`src/rtl/reg_bank_pkg.sv`:
```
// reg_bank_pkg: shared RV32 register-file constants and types.
// Provides XLEN, REG_ADDR_W, NUM_REGS, reg_addr_t and xlen_t.
package reg_bank_pkg;

  localparam int XLEN       = 32;
  localparam int REG_ADDR_W = 5;
  localparam int NUM_REGS   = 32;

  typedef logic [REG_ADDR_W-1:0] reg_addr_t;
  typedef logic [XLEN-1:0]       xlen_t;

endpackage

```
`src/rtl/reg_bank_rdport.sv`:
```
// reg_bank_rdport: one combinational register-file read port.
// Ports: i_rst, i_addr (read addr), i_stored (array word at i_addr),
//   i_we/i_wa/i_wd (write port, for bypass), o_rd (read data).
module reg_bank_rdport
  import reg_bank_pkg::*;
#(
  parameter int DATA_W   = XLEN,
  parameter int ADDR_W   = REG_ADDR_W,
  parameter int ZERO_REG = 1,
  parameter int BYPASS   = 0
) (
  input  logic              i_rst,
  input  logic [ADDR_W-1:0] i_addr,
  input  logic [DATA_W-1:0] i_stored,
  input  logic              i_we,
  input  logic [ADDR_W-1:0] i_wa,
  input  logic [DATA_W-1:0] i_wd,
  output logic [DATA_W-1:0] o_rd
);

  logic w_hit;
  logic w_zero;

  assign w_hit  = (BYPASS != 0) && i_we && !i_rst
                  && (i_wa == i_addr);
  assign w_zero = (ZERO_REG != 0) && (i_addr == '0);

  // Zero-register mask and reset override the bypass.
  always_comb begin
    o_rd = i_stored;
    if (w_hit)
      o_rd = i_wd;
    if (w_zero || i_rst)
      o_rd = '0;
  end

endmodule

```
`src/rtl/reg_bank.sv`:
```
// reg_bank: 2-read / 1-write register file, async active-high reset.
// Ports: clk, rst, a1/a2 (read addrs), a3/wd3/we (write), rd1/rd2.
module reg_bank
  import reg_bank_pkg::*;
#(
  parameter int DATA_W   = XLEN,
  parameter int ADDR_W   = REG_ADDR_W,
  parameter int ZERO_REG = 1,
  parameter int BYPASS   = 0
) (
  input  logic              clk,
  input  logic              rst,
  input  logic [ADDR_W-1:0] a1,
  input  logic [ADDR_W-1:0] a2,
  input  logic [ADDR_W-1:0] a3,
  input  logic [DATA_W-1:0] wd3,
  input  logic              we,
  output logic [DATA_W-1:0] rd1,
  output logic [DATA_W-1:0] rd2
);

  localparam int DEPTH = 2**ADDR_W;

  logic [DATA_W-1:0] r_regs [DEPTH];
  logic              w_wen;

  // x0 is never written when it is hardwired.
  assign w_wen = we && !((ZERO_REG != 0) && (a3 == '0));

  always_ff @(posedge clk or posedge rst) begin
    if (rst) begin
      for (int i = 0; i < DEPTH; i++)
        r_regs[i] <= '0;
    end else if (w_wen) begin
      r_regs[a3] <= wd3;
    end
  end

  reg_bank_rdport #(
    .DATA_W   (DATA_W),
    .ADDR_W   (ADDR_W),
    .ZERO_REG (ZERO_REG),
    .BYPASS   (BYPASS)
  ) u_rd1 (
    .i_rst    (rst),
    .i_addr   (a1),
    .i_stored (r_regs[a1]),
    .i_we     (we),
    .i_wa     (a3),
    .i_wd     (wd3),
    .o_rd     (rd1)
  );

  reg_bank_rdport #(
    .DATA_W   (DATA_W),
    .ADDR_W   (ADDR_W),
    .ZERO_REG (ZERO_REG),
    .BYPASS   (BYPASS)
  ) u_rd2 (
    .i_rst    (rst),
    .i_addr   (a2),
    .i_stored (r_regs[a2]),
    .i_we     (we),
    .i_wa     (a3),
    .i_wd     (wd3),
    .o_rd     (rd2)
  );

endmodule

```
`config.mk`:
```
export PLATFORM = ihp-sg13g2
export DESIGN_NAME = reg_bank
export DESIGN_NICKNAME = d
export VERILOG_FILES = /design/src/rtl/reg_bank_pkg.sv /design/src/rtl/reg_bank_rdport.sv /design/src/rtl/reg_bank.sv
export SDC_FILE = /design/constraint.sdc
export NUM_CORES = 2
export LEC_CHECK = 0
export BUFFER_PORTS_ARGS = -buffer_cell sg13g2_buf_2
export CORE_MARGIN = 20
export CORE_UTILIZATION = 45
export DETAILED_ROUTE_END_ITERATION = 12
export GPL_TIMING_DRIVEN = 0
export SYNTH_ARGS = -nofsm -noshare
export SYNTH_HDL_FRONTEND = slang
export SYNTH_SLANG_ARGS = --single-unit
export TNS_END_PERCENT = 10
```
`constraint.sdc`:
```
create_clock -name clk -period 28.8 [get_ports clk]
set_input_delay 2.88 -clock clk [delete_from_list [all_inputs] [get_ports clk]]
set_output_delay 2.88 -clock clk [all_outputs]
set_load 0.02 [all_outputs]
```
==> impl_metrics.csv <==
group,metric,value,unit
worst_hold_path,holdPathStages,1,
timing,whs,329,ps
setup_path,cp.arrival,6900,ps
final_layout,drive_above_1_share,0.133,
power,p_int,3.46,mW
die,rows,124,
final_layout,fillers,11300,
timing,relSlewSlack,0.513,
power,switching_power,908,uW
yosys,ys_seq_area_frac,0.481,
timing,tightest_slew,1220,ps
clock_network,numClockSinks,992,
yosys,synth_area,0.101,mm^2
setup_path,r2r-end,"r_regs[979]",
route,drc_errors,0,
route,viasPerCell,9.53,
final_layout,syn_to_final_growth,12.4,%
yosys,synth.area.top_cells,"dfrbpq_1 (48%), mux2_1 (21%), mux4_1 (16%), buf_8 (4.5%), a221oi_1 (1.4%)",
power,pwr-share-seq,0.540,
setup_path,path_common_cell,"buf_8",
final_layout,largest_reg_flops,992,
clock_network,worstSkewPairLatency,410,ps
setup_path,cp.depth,13,
place,port-buffer-count,66,
setup_path,setup.worst_path.end,"rd1[29]",
timing,drv_fanout,1,
power,power.share.combinational,0.145,
power,p_leak,7760,nW
global_route,grt_overflow_total,0,
yosys,yosys.area.top_type,"dfrbpq_1",
timing,period_needed,9780,ps
global_route,grt_max_degree,17,
setup_path,crit_start,"a1[2]",
yosys,syn_avg_cell_area,26.6,um^2
clock_network,cts_root_buffer,"buf_16",
setup_path,crit_type,"primary input to output port",
timing,slew_violations,0,
yosys,synth_nets,3847,
power,ir_drop,0.000591,V
clock_network,hold_buffers,0,
route,drt-pass1-iter-count,6,
worst_hold_path,hp-class,"flop to flop",
yosys,synthMuxAreaShare,0.370,
clock_network,clk_pin_slew,30,ps
route,drt.antenna.violating_nets,0,
yosys,synth_comb_area_leader,"multiplexers",
die,die_height,514,um
yosys,yosysWarnings,1,
yosys,yosys.area_share.simple,0.0332,
power,p_per_area,38.5,mW/mm^2
global_route,track_usage,0.195,
timing,fmax,102,MHz
yosys,ys_ff_latch,992,
route,drt_wl_total,412000,um
power,total_power,4.37,mW
global_route,antenna_found_initial,11,
power,pwr-share-clk,0.314,
clock_network,clk_path_buf_depth,4,
setup_path,rr_startpoint,"r_regs[979]",
die,die_w,514,um
setup_path,cp_slowest_cell,"buf_1",
clock_network,h-tree-depth,5,
timing,finalClockSkew,0,ps
setup_path,critPathTopFamily,"buffers and inverters",
route,via_count,43700,
global_route,grt_pass1_wl,514000,um
yosys,yosys_most_used_dff,"dfrbpq_1",
clock_network,cts_tree,"built",
yosys,synth_top_area_frac,0.481,
timing,rsz0062_at_grt,"no",
yosys,ys_types,36,
clock_network,cts_setup_buffers,0,
clock_network,cts_resized,0,
route,routedWlPerCell,89.8,um
final_layout,top_regs,"r_regs: 992 flops",
setup_path,cp-end-kind,"output port",
timing,tns,0,ps
power,swShare,0.208,
setup_path,r2r_slack,28340,ps
die,core-area,0.222,mm^2
yosys,synthXorXnorAreaFrac,0,
run_status,status,"complete, but fails checks",
final_layout,largest_register,"r_regs",
setup_path,crit_required,25920,ps
global_route,grt_pass1_vias,40800,
place,routabilityCongestion,0.567,
die,initial_core_util,0.455,
run,maxCapViolations,1,
setup_path,cp_cell_sequence,"buf_8 -> buf_8 -> buf_1 -> buf_8 -> buf_1 -> buf_8 -> buf_1 -> buf_8 -> buf_1 -> mux4_1 -> a22oi_1 -> a221oi_1 -> buf_2",
setup_path,crit_path_max_fanout,8,
final_layout,nets,4631,
run_status,failed_checks,"capacitance limit, fanout limit",
timing,setup_viol,0,
setup_path,cpPeakStageDelay,680,ps
route,drt-initial-drc-count,6022,
die,n_tap_cell,0,
clock_network,cts_buffers,173,
place,detailed_place_hpwl,318000,um
yosys,syn-instance-count,3797,
setup_path,rr_worst_depth,1,
die,die_area,0.264,mm^2
timing,hold_viol,0,
setup_path,cp-start-kind,"primary input",
setup_path,cp_num_buf_inv,10,
die,ios,114,
timing,period_share,0.340,
yosys,synth_compound_area_frac,0.0371,
-- cells in the final DEF (no fill, tap or decap), types with 6 or more instances in the layout --
cell,synthesis,layout
mux2_1,1164,1164
buf_8,194,194
nor4_1,7,7
a21oi_1,49,49
nor2_1,61,61
nand2_1,91,91
o21ai_1,95,95
buf_4,85,85
nor3_2,6,6
and4_1,7,7
nand3_1,23,23
or2_1,10,10
mux4_1,427,427
buf_16,12,189
nand4_1,6,6
nor3_1,22,22
and2_1,15,15
nor2b_1,53,53
a221oi_1,100,100
a22oi_1,84,84
inv_1,9,9
buf_2,48,114
dfrbpq_1,992,992
buf_1,148,691
nor2b_2,9,9
nand2b_1,59,59
-- how the worst min path moves through the flow --
stage / start / to
after floorplan: r_regs[138] / r_regs[138]
after global placement: r_regs[487] / r_regs[487]
after detailed placement: r_regs[740] / r_regs[740]
after CTS: r_regs[502] / r_regs[502]
after global routing: r_regs[355] / r_regs[355]
final: r_regs[707] / r_regs[707]
-- cell usage after synthesis, types with 12 or more instances --
cell and n:
buf_16 12, nand3_1 23, nand2b_1 59, a22oi_1 84, mux2_1 1164, buf_4 85, a221oi_1 100, o21ai_1 95
nor2_1 61, mux4_1 427, nor3_1 22, dfrbpq_1 992, buf_1 148, nor2b_1 53, buf_8 194, buf_2 48
and2_1 15, a21oi_1 49, nand2_1 91
-- stage by stage --
stage | instances | util | worst slack, ps | cell area (um^2)
2_1_floorplan | 3797 | - | 6950 | 101000
3_3_place_gp | 3863 | 0.458 | -1570 | 102000
3_5_place_dp | 4406 | 0.476 | 19150 | 106000
4_1_cts | 4583 | 0.512 | 19150 | 114000
5_1_grt | 4583 | 0.512 | 19150 | 114000
6_report | 4584 | 0.512 | 19020 | 114000
-- power by group through the flow --
stage	Sequential (mW)	Clock, mW	Combinational, mW
2_1_floorplan	2.44	0	0.427
3_3_place_gp	2.54	0	0.564
3_5_place_dp	2.36	0	0.611
4_1_cts	2.35	1.34	0.614
5_1_grt	2.37	1.39	0.650
6_report	2.36	1.37	0.635
-- per-layer routing --
layer,GRT usage,vias up,part of all wire,routed length [um]
Metal3,0.322,3823,0.45,186000
Metal4,0.0595,666,0.14,55600
Metal2,0.384,21900,0.37,154000
Metal5,0.0234,-,0.041,16700
Metal1,-,17300,-,-
-- cells by family after synthesis --
kind of cell / Yosys count
AOI/OAI and AO/OA: 334
buffers and inverters: 500
DFF: 992
muxes: 1591
and+or+nand+nor: 380
-- area by class of cell --
| cell class | count | area, um^2 | area share |
|---|---|---|---|
| timing repair buffer | 609 | 4540 | 0.0400 |
| sequential | 992 | 48600 | 0.428 |
| inverter | 13 | 81.6 | 0.000719 |
| clock buffer | 177 | 8030 | 0.0707 |
| multi-input combinational | 2305 | 44500 | 0.392 |
| buffer | 487 | 7860 | 0.0692 |
| antenna | 1 | 5.44 | 0.0000479 |
(Power assumes the default switching activity.)
